### src/rtl/sync_fifo_pkg.sv
// -----------------------------------------------------------------------------
// sync_fifo_pkg
// Shared default constants for the single-clock FIFO slice.
//   SYNC_FIFO_WIDTH : default data word width in bits
//   SYNC_FIFO_DEPTH : default number of storage entries (power of two, >= 2)
// No ports; imported by sync_fifo_if, sync_fifo_mem and sync_fifo.
// -----------------------------------------------------------------------------
package sync_fifo_pkg;

  localparam int SYNC_FIFO_WIDTH = 32;
  localparam int SYNC_FIFO_DEPTH = 8;

endpackage

### src/rtl/sync_fifo_if.sv
// -----------------------------------------------------------------------------
// sync_fifo_if
// Bundles the FIFO strobes, data buses and status flags.
//   wn, rn     : write / read strobes            (master -> slave)
//   DATAIN     : write data, WIDTH bits           (master -> slave)
//   DATAOUT    : registered read data, WIDTH bits (slave -> master)
//   full/empty : occupancy flags                  (slave -> master)
//   overflow/underflow : rejected-access pulses, only when SYNC_FIFO_ERR_EN
//                        is defined               (slave -> master)
// Modports: master = producer/consumer side, slave = the FIFO itself.
// -----------------------------------------------------------------------------
interface sync_fifo_if
  import sync_fifo_pkg::*;
#(
  parameter int WIDTH = SYNC_FIFO_WIDTH
) ();

  logic             wn;
  logic             rn;
  logic [WIDTH-1:0] DATAIN;
  logic [WIDTH-1:0] DATAOUT;
  logic             full;
  logic             empty;
`ifdef SYNC_FIFO_ERR_EN
  logic             overflow;
  logic             underflow;
`endif

`ifdef SYNC_FIFO_ERR_EN
  modport master (
    output wn, rn, DATAIN,
    input  DATAOUT, full, empty, overflow, underflow
  );

  modport slave (
    input  wn, rn, DATAIN,
    output DATAOUT, full, empty, overflow, underflow
  );
`else
  modport master (
    output wn, rn, DATAIN,
    input  DATAOUT, full, empty
  );

  modport slave (
    input  wn, rn, DATAIN,
    output DATAOUT, full, empty
  );
`endif

endinterface

### src/rtl/sync_fifo_mem.sv
// -----------------------------------------------------------------------------
// sync_fifo_mem
// DEPTH x WIDTH register array with one synchronous write port and one
// synchronous, registered read port. The read register is cleared by reset
// and holds its value when no read is enabled; the array itself is never
// cleared.
//   i_clock  : clock
//   i_reset  : synchronous active-high reset (read register only)
//   i_wrEn   : write enable
//   i_wrAddr : write address
//   i_wrData : write data
//   i_rdEn   : read enable
//   i_rdAddr : read address
//   o_rdData : registered read data
// -----------------------------------------------------------------------------
module sync_fifo_mem
  import sync_fifo_pkg::*;
#(
  parameter int WIDTH = SYNC_FIFO_WIDTH,
  parameter int DEPTH = SYNC_FIFO_DEPTH
) (
  input  logic                     i_clock,
  input  logic                     i_reset,
  input  logic                     i_wrEn,
  input  logic [$clog2(DEPTH)-1:0] i_wrAddr,
  input  logic [WIDTH-1:0]         i_wrData,
  input  logic                     i_rdEn,
  input  logic [$clog2(DEPTH)-1:0] i_rdAddr,
  output logic [WIDTH-1:0]         o_rdData
);

  logic [WIDTH-1:0] r_mem [DEPTH];
  logic [WIDTH-1:0] r_rdData;

  // Storage array: no reset so it maps onto plain registers or RAM.
  always_ff @(posedge i_clock) begin
    if (i_wrEn) begin
      r_mem[i_wrAddr] <= i_wrData;
    end
  end

  // Read register: a write and read to the same address in one cycle
  // returns the old word, which is what a full FIFO doing both needs.
  always_ff @(posedge i_clock) begin
    if (i_reset) begin
      r_rdData <= '0;
    end else if (i_rdEn) begin
      r_rdData <= r_mem[i_rdAddr];
    end
  end

  assign o_rdData = r_rdData;

endmodule

### src/rtl/sync_fifo.sv
// -----------------------------------------------------------------------------
// sync_fifo
// Single-clock first-in/first-out buffer. Holds the read/write pointers, the
// occupancy count and the status flags; storage lives in sync_fifo_mem.
//   clock : single clock, all state changes on its rising edge
//   reset : synchronous active-high reset, has priority over the strobes
//   bus   : sync_fifo_if.slave (wn, rn, DATAIN, DATAOUT, full, empty and,
//           with SYNC_FIFO_ERR_EN defined, overflow/underflow)
// Optional feature macro: SYNC_FIFO_ERR_EN adds one-cycle overflow and
// underflow pulses for rejected writes and reads.
// DEPTH must be a power of two and at least 2 so pointers wrap naturally.
// -----------------------------------------------------------------------------
module sync_fifo
  import sync_fifo_pkg::*;
#(
  parameter int WIDTH = SYNC_FIFO_WIDTH,
  parameter int DEPTH = SYNC_FIFO_DEPTH
) (
  input  logic        clock,
  input  logic        reset,
  sync_fifo_if.slave  bus
);

  localparam int PTR_W = $clog2(DEPTH);
  localparam int CNT_W = PTR_W + 1;

  logic [PTR_W-1:0] r_wrPtr;
  logic [PTR_W-1:0] r_rdPtr;
  logic [CNT_W-1:0] r_count;

  logic             w_full;
  logic             w_empty;
  logic             w_wrAccept;
  logic             w_rdAccept;
  logic             w_wrEn;
  logic             w_rdEn;
  logic [WIDTH-1:0] w_rdData;

  // Flags come only from the registered count.
  assign w_full  = (r_count == CNT_W'(DEPTH));
  assign w_empty = (r_count == '0);

  // A full FIFO still takes a write when a read frees a slot the same cycle.
  assign w_wrAccept = bus.wn && (!w_full || bus.rn);
  assign w_rdAccept = bus.rn && !w_empty;

  // Masking with reset keeps unknown strobes from disturbing storage.
  assign w_wrEn = w_wrAccept && !reset;
  assign w_rdEn = w_rdAccept && !reset;

  // Pointer and count bookkeeping; power-of-two depth wraps for free.
  always_ff @(posedge clock) begin
    if (reset) begin
      r_wrPtr <= '0;
      r_rdPtr <= '0;
      r_count <= '0;
    end else begin
      if (w_wrAccept) begin
        r_wrPtr <= r_wrPtr + 1'b1;
      end
      if (w_rdAccept) begin
        r_rdPtr <= r_rdPtr + 1'b1;
      end
      case ({w_wrAccept, w_rdAccept})
        2'b10:   r_count <= r_count + 1'b1;
        2'b01:   r_count <= r_count - 1'b1;
        default: r_count <= r_count;
      endcase
    end
  end

  sync_fifo_mem #(
    .WIDTH (WIDTH),
    .DEPTH (DEPTH)
  ) u_mem (
    .i_clock  (clock),
    .i_reset  (reset),
    .i_wrEn   (w_wrEn),
    .i_wrAddr (r_wrPtr),
    .i_wrData (bus.DATAIN),
    .i_rdEn   (w_rdEn),
    .i_rdAddr (r_rdPtr),
    .o_rdData (w_rdData)
  );

  assign bus.DATAOUT = w_rdData;
  assign bus.full    = w_full;
  assign bus.empty   = w_empty;

`ifdef SYNC_FIFO_ERR_EN
  logic r_overflow;
  logic r_underflow;

  // Each pulse lasts one cycle after the edge where the access was refused.
  always_ff @(posedge clock) begin
    if (reset) begin
      r_overflow  <= 1'b0;
      r_underflow <= 1'b0;
    end else begin
      r_overflow  <= bus.wn && !w_wrAccept;
      r_underflow <= bus.rn && !w_rdAccept;
    end
  end

  assign bus.overflow  = r_overflow;
  assign bus.underflow = r_underflow;
`endif

endmodule

### src/flat_wrapper.sv
// flat-port wrapper written by rule: the top's interface ports become plain ports
module sync_fifo_flat import sync_fifo_pkg::*;
#(
  parameter int WIDTH = SYNC_FIFO_WIDTH,
  parameter int DEPTH = SYNC_FIFO_DEPTH
)
  (clock, reset, bus_wn, bus_rn, bus_DATAIN, bus_DATAOUT, bus_full, bus_empty);
  sync_fifo_if #(.WIDTH(WIDTH)) bus_i ();
  input  logic clock;
  input  logic reset;
  input wire logic [$bits(bus_i.wn)-1:0] bus_wn;
  input wire logic [$bits(bus_i.rn)-1:0] bus_rn;
  input wire logic [$bits(bus_i.DATAIN)-1:0] bus_DATAIN;
  output wire logic [$bits(bus_i.DATAOUT)-1:0] bus_DATAOUT;
  output wire logic [$bits(bus_i.full)-1:0] bus_full;
  output wire logic [$bits(bus_i.empty)-1:0] bus_empty;
  assign bus_i.wn = bus_wn;
  assign bus_i.rn = bus_rn;
  assign bus_i.DATAIN = bus_DATAIN;
  assign bus_DATAOUT = bus_i.DATAOUT;
  assign bus_full = bus_i.full;
  assign bus_empty = bus_i.empty;
  sync_fifo #(.WIDTH(WIDTH), .DEPTH(DEPTH)) u_core (.clock(clock), .reset(reset), .bus(bus_i));
endmodule
### config.mk
export PLATFORM = ihp-sg13g2
export DESIGN_NAME = sync_fifo_flat
export DESIGN_NICKNAME = d
export VERILOG_FILES = /design/src/rtl/sync_fifo_pkg.sv /design/src/rtl/sync_fifo_if.sv /design/src/rtl/sync_fifo_mem.sv /design/src/rtl/sync_fifo.sv /design/src/flat_wrapper.sv
export SDC_FILE = /design/constraint.sdc
export NUM_CORES = 1
export LEC_CHECK = 0
export BUFFER_PORTS_ARGS = -buffer_cell sg13g2_buf_2
export CORE_ASPECT_RATIO = 1.75
export CORE_MARGIN = 35
export CORE_UTILIZATION = 65
export CTS_CLUSTER_SIZE = 6
export DETAILED_ROUTE_END_ITERATION = 8
export MAX_ROUTING_LAYER = Metal4
export PLACE_DENSITY = 0.85
export SLEW_MARGIN = 10
export SYNTH_ARGS = -nofsm -noshare
export SYNTH_HDL_FRONTEND = slang
export SYNTH_HIERARCHICAL = 1
export SYNTH_SLANG_ARGS = --single-unit
### constraint.sdc
create_clock -name clock -period 3.34 [get_ports clock]
set_clock_uncertainty 0.05 [all_clocks]
set_input_delay 0.334 -clock clock [delete_from_list [all_inputs] [get_ports clock]]
set_output_delay 0.334 -clock clock [all_outputs]
set_load 0.01 [all_outputs]
==> summary.md, run 1 <==
| Metric | Value |
|---|---|
| Outcome | `complete, no violations` |
| 1st-iter DRT viols | `551` |
| Time the worst path needs with I/O delays and setup | `2.04 ns` |
| Final setup viols | `0` |
| Post-route setup slack | `1.30 ns` |
| RSZ-0062 raised after global routing | `no` |
| Worst hold path class | `in -> reg` |
| Detail Route Antenna Nets | `0` |
| Peak Freq | `490 MHz` |
| Tap Cells | `0` |
| Hpwl dp | `32.9 mm` |
| Hold slack | `0.126 ns` |
| Rows | `69` |
| Initial Util | `0.661` |
| FF/Latch Area | `14600 um2` |
| H-tree depth | `3` |
| Post-cts hold buffer count | `0` |
| Maxcap violations | `0` |
| # resized after CTS | `0` |
| Post-synthesis sequential area ratio | `0.560` |
| Final net count | `1554` |
| GR Util Metal4 | `0.000754` |
| Worst-case clock buffer depth | `3` |
| Multi-input gate area | `9620 um2` |
| Worst-Skew Late Latency | `0.33 ns` |
| Post-Synthesis Cells | `1095` |
| Share of cells above drive strength 1 | `0.141` |
| Max-slew headroom | `0.812` |
| R2r startpoint | `u_core/r_count[2]` |
| Vias in the first global route | `9517` |
| Total GRT Usage | `0.112` |
| Total congestion overflow | `0` |
| Final Wtd Congestion | `0.606` |
| Die area | `74200 um2` |
| Crit path kind | `reg -> reg` |
| Largest family of logic cells by synthesized area | `multiplexers` |
| Final hold viol count | `0` |
| Crit path DAT | `2.19 ns` |
| Die Span Y | `335 um` |
| Worst slack, placed | `1.20 ns` |
| Mean post-synth cell area | `23.8 um2` |
| Post-synthesis share of cell area spent on xor and xnor gates | `0.00278` |
| Startpoint types | `flop` |
| Clock slew at reported path FFs | `0.02 ns` |
| Setup TNS | `0 ns` |
| Routed vias/inst | `6.09` |
| Grt Metal3 use | `0.110` |
| Netlist cell types | `35` |
| Final Cycle Share | `0.611` |
| Synthesis-stage register bit count | `298` |
| Die Span X | `221 um` |
| Total vias in the final route | `9273` |
| Final Total Pwr | `10.6 mW` |
| Total I/O pin count | `70` |
| Top Usage Layer GRT | `Metal2` |
| Largest net degree at the start of global routing | `9` |
| Clk sinks | `298` |
| Mux share of post-synthesis cell area | `0.231` |
| Data required, critical path | `3.49 ns` |
| Port buffer count | `69` |
| Fill count | `1421` |
| Hold Crit Start | `reset` |
| Worst setup path startpoint | `u_core/r_count[2]` |
| Remaining DRCs | `0` |
| Total core area | `39400 um2` |
| Syn. warnings | `5` |
| TritonCTS buffer count | `59` |
| Leakage | `795 nW` |
| Worst Tran Pin Value | `0.472 ns` |
| N_diodes | `0` |
| Simple-gate portion of the synthesized area | `0.0625` |
| Global-route wire length before repair | `70.3 mm` |
| Fin. max-slew vios | `0` |
| Root buffer cell | `buf_8` |
| Area grow syn2layout | `17.3%` |
| Routed length per instance | `30.2 um` |
| Cell Area, Synth | `26100 um2` |
| CTS tree | `done` |
| Postcts setup bufs | `0` |
| First-pass iteration count of the detailed router | `4` |
| Initial antenna violation count | `0` |
| Reg2reg setup slack | `1.30 ns` |
| GRT Metal2 Usage | `0.226` |
| Max-fanout violation count | `0` |
| P per Cell Area | `347 nW/um2` |
| CP Capture Type | `flop` |
| Routed wire length | `46.0 mm` |
| Compound-Gate Fraction of Synth Area | `0.0728` |
| Crit path max fanout | `8` |
| Maximum vdd drop | `5.70 mV` |
## final cells by class
class / instances / share of cell area
Sequential cell: 298 / 0.477
Multi-Input combinational cell: 678 / 0.314
Clock buffer: 65 / 0.0900
Tie cell: 298 / 0.0707
Timing Repair Buffer: 177 / 0.0464
Inverter: 6 / 0.00107
Clock inverter: 1 / 0.000237
## logic make-up (layout without fill, tap and decap cells)
group | Yosys count | in the layout
buf+inv | 117 | 249
xor+xnor | 5 | 5
compound gates | 207 | 207
mux | 290 | 290
simple gates | 176 | 176
other cells | 2 | 298
flops | 298 | 298
## state kept, by name (all words and copies together) (netlist names)
name                   cells
u_core/r_rdPtr             3
u_core/r_count             4
u_core/u_mem/r_mem       256
u_core/u_mem/o_rdData     32
u_core/r_wrPtr             3
## worst max-delay path, stage by stage (launching register included)
cell and delay [ns]:
dfrbpq_1 0.27, nor3_2 0.09, a21o_2 0.18, nor2_1 0.15, nand2_1 0.17, nor2_2 0.28
buf_2 0.23, buf_1 0.27, mux2_1 0.22
## synthesized netlist by cell type, drive strengths merged
| cell | number | area, um2 |
|---|---|---|
| buf | 111 | 1820 |
| and2 | 4 | 36.3 |
| nand2b | 134 | 1220 |
| xor2 | 3 | 43.5 |
| nor3 | 2 | 25.4 |
| nand4 | 1 | 10.9 |
| a21oi | 38 | 345 |
| or3 | 4 | 50.8 |
| and4 | 1 | 14.5 |
| xnor2 | 2 | 29.0 |
| nor4 | 2 | 32.7 |
| dfrbpq | 298 | 14600 |
| a21o | 2 | 27.2 |
| mux2 | 258 | 4800 |
| or4 | 1 | 14.5 |
| o21ai | 165 | 1500 |
| nand3 | 2 | 18.1 |
| inv | 6 | 32.7 |
| nor2b | 2 | 18.1 |
| mux4 | 32 | 1220 |
| or2 | 2 | 18.1 |
| nand2 | 4 | 29.0 |
| tiehi | 2 | 14.5 |
| a221oi | 2 | 29.0 |
| nor2 | 17 | 142 |
## power breakdown
group	internal, mW	switching, mW
combinational	0.619	0.415
sequential	5.59	0.225
clock	2.61	1.15
total	8.82	1.79
## path summary, 6_finish.rpt
kind | endpoint | depth (start not counted)
hold / removal | u_core/r_wrPtr[2] | 2
hold reg to reg | u_core/u_mem/r_mem[6][21] | 1
setup / recovery | u_core/u_mem/r_mem[5][21] | 8
setup reg to reg | u_core/u_mem/r_mem[5][21] | 8
## per-stage QoR
step	std cells	util	instance area (um2)
4_1_cts	1523	0.776	30600
5_1_grt	1523	0.776	30600
6_report	1523	0.776	30600
3_5_place_dp	1457	0.706	27800
3_3_place_gp	1457	0.706	27800
2_1_floorplan	1391	-	28200
## per-layer routing
layer	wire, um	part of all wire
Metal5	0	0
Metal4	1220	0.027
Metal3	17600	0.38
Metal2	27200	0.59
## layout by cell type (no fill, tap or decap), types with 5 or more instances in the layout
cell	netlist	layout
dfrbpq_1	298	298
tiehi	2	298
mux2_1	193	193
o21ai_1	165	165
nand2b_1	133	133
buf_1	42	102
buf_2	6	75
mux2_2	65	65
buf_16	2	56
a21oi_1	38	38
mux4_1	32	32
nor2_1	12	12
buf_8	53	9
inv_1	6	6
nor2_2	5	5
No activity file was read; power rests on OpenSTA's default activity.
==> inputs of run 2 (changes only) <==
--- a/config.mk
+++ b/config.mk
@@ -8,11 +8,11 @@
 export BUFFER_PORTS_ARGS = -buffer_cell sg13g2_buf_2
 export CORE_ASPECT_RATIO = 1.75
 export CORE_MARGIN = 35
-export CORE_UTILIZATION = 65
+export CORE_UTILIZATION = 61
 export CTS_CLUSTER_SIZE = 6
 export DETAILED_ROUTE_END_ITERATION = 8
 export MAX_ROUTING_LAYER = Metal4
-export PLACE_DENSITY = 0.85
+export PLACE_DENSITY = 0.81
 export SLEW_MARGIN = 10
 export SYNTH_ARGS = -nofsm -noshare
 export SYNTH_HDL_FRONTEND = slang
==> constraint.sdc (replaced) <==
create_clock -name clock -period 2 [get_ports clock]
set_clock_uncertainty 0.05 [all_clocks]
set_input_delay 0.2 -clock clock [delete_from_list [all_inputs] [get_ports clock]]
set_output_delay 0.2 -clock clock [all_outputs]
set_load 0.01 [all_outputs]
==> summary.md, run 2 (synthesized netlist as in run 1, its figures left out) <==
| Metric | Value |
|---|---|
| Outcome | `complete, no violations (unchanged)` |
| Fill count | `1653 (was 1421)` |
| Max-slew headroom | `0.850 (was 0.812)` |
| Reg-to-reg critical path endpoint | `u_core/u_mem/r_mem[7][17] (was u_core/u_mem/r_mem[5][21])` |
| Max-fanout violation count | `0 (unchanged)` |
| Worst-case clock buffer depth | `3 (unchanged)` |
| Final net count | `1574 (was 1554)` |
| Setup TNS | `0 ns (unchanged)` |
| Die Span Y | `344 um (was 335 um)` |
| N_diodes | `0 (unchanged)` |
| Dpl cell area | `28100 um2 (was 27800 um2)` |
| Share of cells above drive strength 1 | `0.153 (was 0.141)` |
| Clock slew at reported path FFs | `0.02 ns (about the same)` |
| Worst hold path class | `in -> reg (unchanged)` |
| Postcts setup bufs | `0 (unchanged)` |
| Vias in the first global route | `9391 (was 9517)` |
| Routed vias/inst | `5.85 (was 6.09)` |
| Worst-Skew Late Latency | `0.34 ns (was 0.33 ns)` |
| Largest register FFs | `256 (unchanged)` |
| R2r startpoint | `u_core/r_count[2] (unchanged)` |
| CP Capture Type | `flop (unchanged)` |
| Reg2reg setup slack | `0.28 ns (was 1.30 ns)` |
| 1st-iter DRT viols | `491 (was 551)` |
| # resized after CTS | `0 (unchanged)` |
| Final Cycle Share | `0.858 (was 0.611)` |
| Crit path kind | `reg -> reg (unchanged)` |
| Worst slack, placed | `0.321 ns (was 1.20 ns)` |
| Initial antenna violation count | `0 (unchanged)` |
| P per Cell Area | `573 nW/um2 (was 347 nW/um2)` |
| CTS tree | `done (unchanged)` |
| First-pass iteration count of the detailed router | `5 (was 4)` |
| Initial Util | `0.623 (was 0.661)` |
| Detail Route Antenna Nets | `0 (unchanged)` |
| Remaining DRCs | `0 (unchanged)` |
| Root buffer cell | `buf_8 (unchanged)` |
| Die area | `77700 um2 (was 74200 um2)` |
| Final instance area | `30900 um2 (was 30600 um2)` |
| Crit path DAT | `1.87 ns (was 2.19 ns)` |
| Post-cts hold buffer count | `1 (was 0)` |
| Worst setup path startpoint | `u_core/r_count[2] (unchanged)` |
| Final Total Pwr | `17.7 mW (was 10.6 mW)` |
| Total core area | `41900 um2 (was 39400 um2)` |
| Area grow syn2layout | `18.5% (was 17.3%)` |
| Tap Cells | `0 (unchanged)` |
| Hpwl dp | `33.2 mm (was 32.9 mm)` |
| Commonest non-fill, non-tap cells in the layout | `dfrbpq_1 (298), tiehi (298), mux2_1 (193) (unchanged)` |
| Maxcap violations | `0 (unchanged)` |
| Placed Cells | `1476 (was 1457)` |
| Total I/O pin count | `70 (unchanged)` |
| Final Wtd Congestion | `0.592 (was 0.606)` |
| Die Span X | `226 um (was 221 um)` |
| Maximum vdd drop | `4.76 mV (was 5.70 mV)` |
| FF-to-FF path depth | `7 (was 8)` |
| Rows | `71 (was 69)` |
| Port buffer count | `69 (unchanged)` |
| Leakage | `925 nW (was 795 nW)` |
| Time the worst path needs with I/O delays and setup | `1.72 ns (was 2.04 ns)` |
| H-tree depth | `3 (unchanged)` |
| RSZ-0062 raised after global routing | `no (unchanged)` |
| Non-Filler Instances | `1543 (was 1523)` |
| Largest net degree at the start of global routing | `9 (unchanged)` |
| Crit path max fanout | `8 (unchanged)` |
| Routed wire length | `44.7 mm (was 46.0 mm)` |
| Hold slack | `0.0738 ns (was 0.126 ns)` |
| Clk sinks | `298 (unchanged)` |
| Total vias in the final route | `9019 (was 9273)` |
| Worst Tran Pin Value | `0.376 ns (was 0.472 ns)` |
| Data required, critical path | `2.16 ns (was 3.49 ns)` |
| TritonCTS buffer count | `59 (unchanged)` |
| Total GRT Usage | `0.104 (was 0.112)` |
| Wire length on Metal2 | `26.3 mm (was 27.2 mm)` |
| WL Metal4 | `1.20 mm (was 1.22 mm)` |
| Total congestion overflow | `0 (unchanged)` |
| Post-route setup slack | `0.284 ns (was 1.30 ns)` |
| Routed length per instance | `29.0 um (was 30.2 um)` |
| Fin. max-slew vios | `0 (unchanged)` |
| Global-route wire length before repair | `68.5 mm (was 70.3 mm)` |
| Reg with most FFs | `u_core/u_mem/r_mem (unchanged)` |
| Routed Metal3 length | `17.2 mm (was 17.6 mm)` |
| Startpoint types | `flop (unchanged)` |
| Peak Freq | `583 MHz (was 490 MHz)` |
| Final hold viol count | `0 (unchanged)` |
| Final setup viols | `0 (unchanged)` |
| Final core occ | `0.738 (was 0.776)` |
| Critical Path End | `u_core/u_mem/r_mem[7][17] (was u_core/u_mem/r_mem[5][21])` |
-- run 2: changes by cell type in the layout (fill, tap and decap cells not counted), sizes merged --
cell	before	now
buf	242	261
dlygate4sd3	0	1
-- run 2: metal layers --
| layer | up-vias | GRT usage | share of wire |
|---|---|---|---|
| Metal2 | 4132 | 0.207 | 0.59 |
| Metal4 | 0 | 0.00193 | 0.027 |
| Metal1 | 4722 | - | - |
| Metal5 | - | - | 0 |
| Metal3 | 165 | 0.103 | 0.39 |
-- run 2: area by class of cell --
class | instances | area [um2] | area share
multi-input cells | 678 | 9620 | 0.311
flip-flops and latches | 298 | 14600 | 0.472
tie cells | 298 | 2160 | 0.0700
inverters | 6 | 32.7 | 0.00106
clock inverters | 1 | 7.26 | 0.000235
repair buffers | 197 | 1730 | 0.0561
clock buffers | 65 | 2750 | 0.0891
-- run 2: worst min path at each step --
stage | from | end | slack [ns] | depth (start not counted)
final | bus_DATAIN[13] | u_core/u_mem/r_mem[6][13] | 0.07 | 2
after CTS | bus_DATAIN[9] | u_core/u_mem/r_mem[6][9] | 0.05 | 2
after floorplan | reset | u_core/r_count[3] | 0.21 | 1
after global routing | bus_DATAIN[9] | u_core/u_mem/r_mem[6][9] | 0.05 | 2
after detailed placement | u_core/u_mem/r_mem[7][29] | u_core/u_mem/r_mem[7][29] | 0.26 | 1
after global placement | u_core/u_mem/r_mem[5][5] | u_core/u_mem/r_mem[5][5] | 0.26 | 1
-- run 2: report_power, final --
group,internal [mW],switching [mW],total [mW]
combinational,1.04,0.693,1.74
clock,4.36,1.92,6.28
sequential,9.33,0.357,9.68
-- run 2: worst max-delay path: stages, from the launching register on --
cell      delay [ns]
dfrbpq_1        0.27
nor3_2          0.08
a21o_2          0.18
nor2_1          0.15
nand2_1         0.16
or2_1           0.24
buf_1           0.27
mux2_1          0.19
==> inputs of run 3 (changes only) <==
--- a/config.mk
+++ b/config.mk
@@ -6,7 +6,7 @@
 export NUM_CORES = 1
 export LEC_CHECK = 0
 export BUFFER_PORTS_ARGS = -buffer_cell sg13g2_buf_2
-export CORE_ASPECT_RATIO = 1.75
+export CORE_ASPECT_RATIO = 0.6
 export CORE_MARGIN = 35
 export CORE_UTILIZATION = 61
 export CTS_CLUSTER_SIZE = 6
==> summary.md, run 3 (synthesized netlist as in run 1, its figures left out) <==
| Metric | Value |
|---|---|
| Worst-Skew Late Latency | `0.33 ns (was 0.34 ns)` |
| Vias in the first global route | `9702 (was 9391)` |
| Hpwl dp | `33.8 mm (was 33.2 mm)` |
| Routed wire length | `45.9 mm (was 44.7 mm)` |
| Die Span X | `337 um (was 226 um)` |
| CTS tree | `done (unchanged)` |
| Maximum vdd drop | `23.0 mV (was 4.76 mV)` |
| Maxcap violations | `0 (unchanged)` |
| P per Cell Area | `577 nW/um2 (was 573 nW/um2)` |
| Largest net degree at the start of global routing | `9 (unchanged)` |
| CP Capture Type | `flop (unchanged)` |
| Area grow syn2layout | `17.9% (was 18.5%)` |
| Die area | `77600 um2 (was 77700 um2)` |
| Final net count | `1565 (was 1574)` |
| Tap Cells | `0 (unchanged)` |
| Commonest non-fill, non-tap cells in the layout | `dfrbpq_1 (298), tiehi (298), mux2_1 (193) (unchanged)` |
| Share of cells above drive strength 1 | `0.154 (was 0.153)` |
| Critical path, cell by cell | `nor3_2 > a21o_2 > nor2_1 > nand3_1 > buf_1 > buf_1 > mux2_1 (was nor3_2 > a21o_2 > nor2_1 > nand2_1 > or2_1 > buf_1 > mux2_1)` |
| # resized after CTS | `0 (unchanged)` |
| Sw power | `3.00 mW (was 2.97 mW)` |
| Clk sinks | `298 (unchanged)` |
| Crit path max fanout | `8 (unchanged)` |
| Final Wtd Congestion | `0.606 (was 0.592)` |
| Port buffer count | `69 (unchanged)` |
| Data required, critical path | `2.16 ns (about the same)` |
| Postcts setup bufs | `0 (unchanged)` |
| Final Cycle Share | `0.880 (was 0.858)` |
| Crit path kind | `reg -> reg (unchanged)` |
| Slowest cell on crit path | `dfrbpq_1 (unchanged)` |
| Root buffer cell | `buf_8 (unchanged)` |
| Leakage | `906 nW (was 925 nW)` |
| Routed length per instance | `29.9 um (was 29.0 um)` |
| Crit path buffers/inverters | `2 (was 1)` |
| Share of total power in sequential cells | `0.547 (about the same)` |
| Final setup viols | `0 (unchanged)` |
| N_diodes | `0 (unchanged)` |
| Max-slew headroom | `0.851 (was 0.850)` |
| Largest register FFs | `256 (unchanged)` |
| Startpoint types | `flop (unchanged)` |
| Hold Crit Start | `bus_DATAIN[26] (was bus_DATAIN[13])` |
| Reg with most FFs | `u_core/u_mem/r_mem (unchanged)` |
| Peak Freq | `568 MHz (was 583 MHz)` |
| Comb pwr share | `0.098 (about the same)` |
| Reg2reg setup slack | `0.24 ns (was 0.28 ns)` |
| Final hold viol count | `0 (unchanged)` |
| Sw Ratio | `0.169 (was 0.168)` |
| Fin. max-slew vios | `0 (unchanged)` |
| Clock slew at reported path FFs | `0.02 ns (about the same)` |
| First-pass iteration count of the detailed router | `4 (was 5)` |
| Final Total Pwr | `17.7 mW (about the same)` |
| Crit-path max cell delay | `0.27 ns (about the same)` |
| Worst Hold Path Cells | `2 (unchanged)` |
| Worst-case clock buffer depth | `3 (unchanged)` |
| Reg-to-reg critical path endpoint | `u_core/u_mem/r_mem[1][23] (was u_core/u_mem/r_mem[7][17])` |
| FF-to-FF path depth | `7 (unchanged)` |
| Hold EP | `u_core/u_mem/r_mem[1][26] (was u_core/u_mem/r_mem[6][13])` |
| Routed vias/inst | `5.83 (was 5.85)` |
| TritonCTS buffer count | `59 (unchanged)` |
| P_int | `14.7 mW (about the same)` |
| 1st-iter DRT viols | `380 (was 491)` |
| Crit path DAT | `1.92 ns (was 1.87 ns)` |
| Remaining DRCs | `0 (unchanged)` |
| Initial Util | `0.631 (was 0.623)` |
| Total congestion overflow | `0 (unchanged)` |
| Die Span Y | `230 um (was 344 um)` |
| Total core area | `41400 um2 (was 41900 um2)` |
| Fill count | `1583 (was 1653)` |
| RSZ-0062 raised after global routing | `no (unchanged)` |
| Clock power share | `0.355 (about the same)` |
| Global-route wire length before repair | `69.7 mm (was 68.5 mm)` |
| Detail Route Antenna Nets | `0 (unchanged)` |
| Total I/O pin count | `70 (unchanged)` |
| H-tree depth | `3 (unchanged)` |
| Post-cts hold buffer count | `0 (was 1)` |
| Initial antenna violation count | `0 (unchanged)` |
| Max-fanout violation count | `0 (unchanged)` |
| Total vias in the final route | `8947 (was 9019)` |
| Outcome | `complete, no violations (unchanged)` |
| Rows | `41 (was 71)` |
| Family with the most delay on the worst path | `buffers and inverters (was simple AND/OR/NAND/NOR gates)` |
| Worst Tran Pin Value | `0.373 ns (was 0.376 ns)` |
| R2r startpoint | `u_core/r_count[2] (unchanged)` |
| Most Frequent Cell on Critical Path | `buf_1` |
| Total GRT Usage | `0.106 (was 0.104)` |
| Hold slack | `0.0729 ns (was 0.0738 ns)` |
| Setup TNS | `0 ns (unchanged)` |
| Worst hold path class | `in -> reg (unchanged)` |
| Time the worst path needs with I/O delays and setup | `1.76 ns (was 1.72 ns)` |
## run 3: metrics by stage
stage | utilization | cells | cell area, um2 | worst slack [ns]
after floorplan | - | 1391 | 28200 | 0.647
after global placement | 0.677 | 1468 | 28000 | 0.255
after detailed placement | 0.677 | 1468 | 28000 | 0.263
after CTS | 0.744 | 1534 | 30800 | 0.239
after global routing | 0.744 | 1534 | 30800 | 0.135
final | 0.744 | 1534 | 30800 | 0.239
## run 3: final cells by class
| cell class | count | area [um2] | area share |
|---|---|---|---|
| Timing Repair Buffer | 188 | 1590 | 0.0516 |
| Tie cell | 298 | 2160 | 0.0703 |
| Clock buffer | 65 | 2750 | 0.0895 |
| Clock inverter | 1 | 7.26 | 0.000236 |
| Multi-Input combinational cell | 678 | 9620 | 0.313 |
| Inverter | 6 | 32.7 | 0.00106 |
| Sequential cell | 298 | 14600 | 0.475 |
## run 3: worst reg2reg max path, delay by kind of cell (launching register included)
kind            cells  stage delay, ns
compound gates      1            0.17
simple gates        3            0.43
mux                 1            0.19
buf+inv             2            0.54
flops               1            0.27
## run 3: worst max-delay path by stage
stage                 startpoint                   endpoint  slack, ns  cells past startpoint
6_report       u_core/r_count[2]  u_core/u_mem/r_mem[1][23]       0.24                      7
3_3_place_gp              bus_wn  u_core/u_mem/r_mem[1][28]       0.25                      8
5_1_grt        u_core/r_count[2]  u_core/u_mem/r_mem[1][20]       0.13                      7
3_5_place_dp              bus_wn  u_core/u_mem/r_mem[1][28]       0.26                      8
2_1_floorplan             bus_rn  u_core/u_mem/r_mem[3][10]       0.65                      8
4_1_cts        u_core/r_count[2]  u_core/u_mem/r_mem[1][29]       0.24                      7
## run 3: power by group through the flow
stage          sequential (mW)  combinational (mW)  clock (mW)
2_1_floorplan             9.62                1.38           0
3_3_place_gp              9.73                1.66           0
3_5_place_dp              9.76                1.71           0
4_1_cts                   9.71                1.74        6.32
5_1_grt                   9.78                1.90        6.55
6_report                  9.71                1.74        6.29
## run 3: layer usage
layer,GRT usage,vias to the layer above,wire length [um]
Metal4,0.000221,0,573
Metal5,-,-,0
Metal2,0.168,4115,22400
Metal1,-,4709,-
Metal3,0.141,123,22900
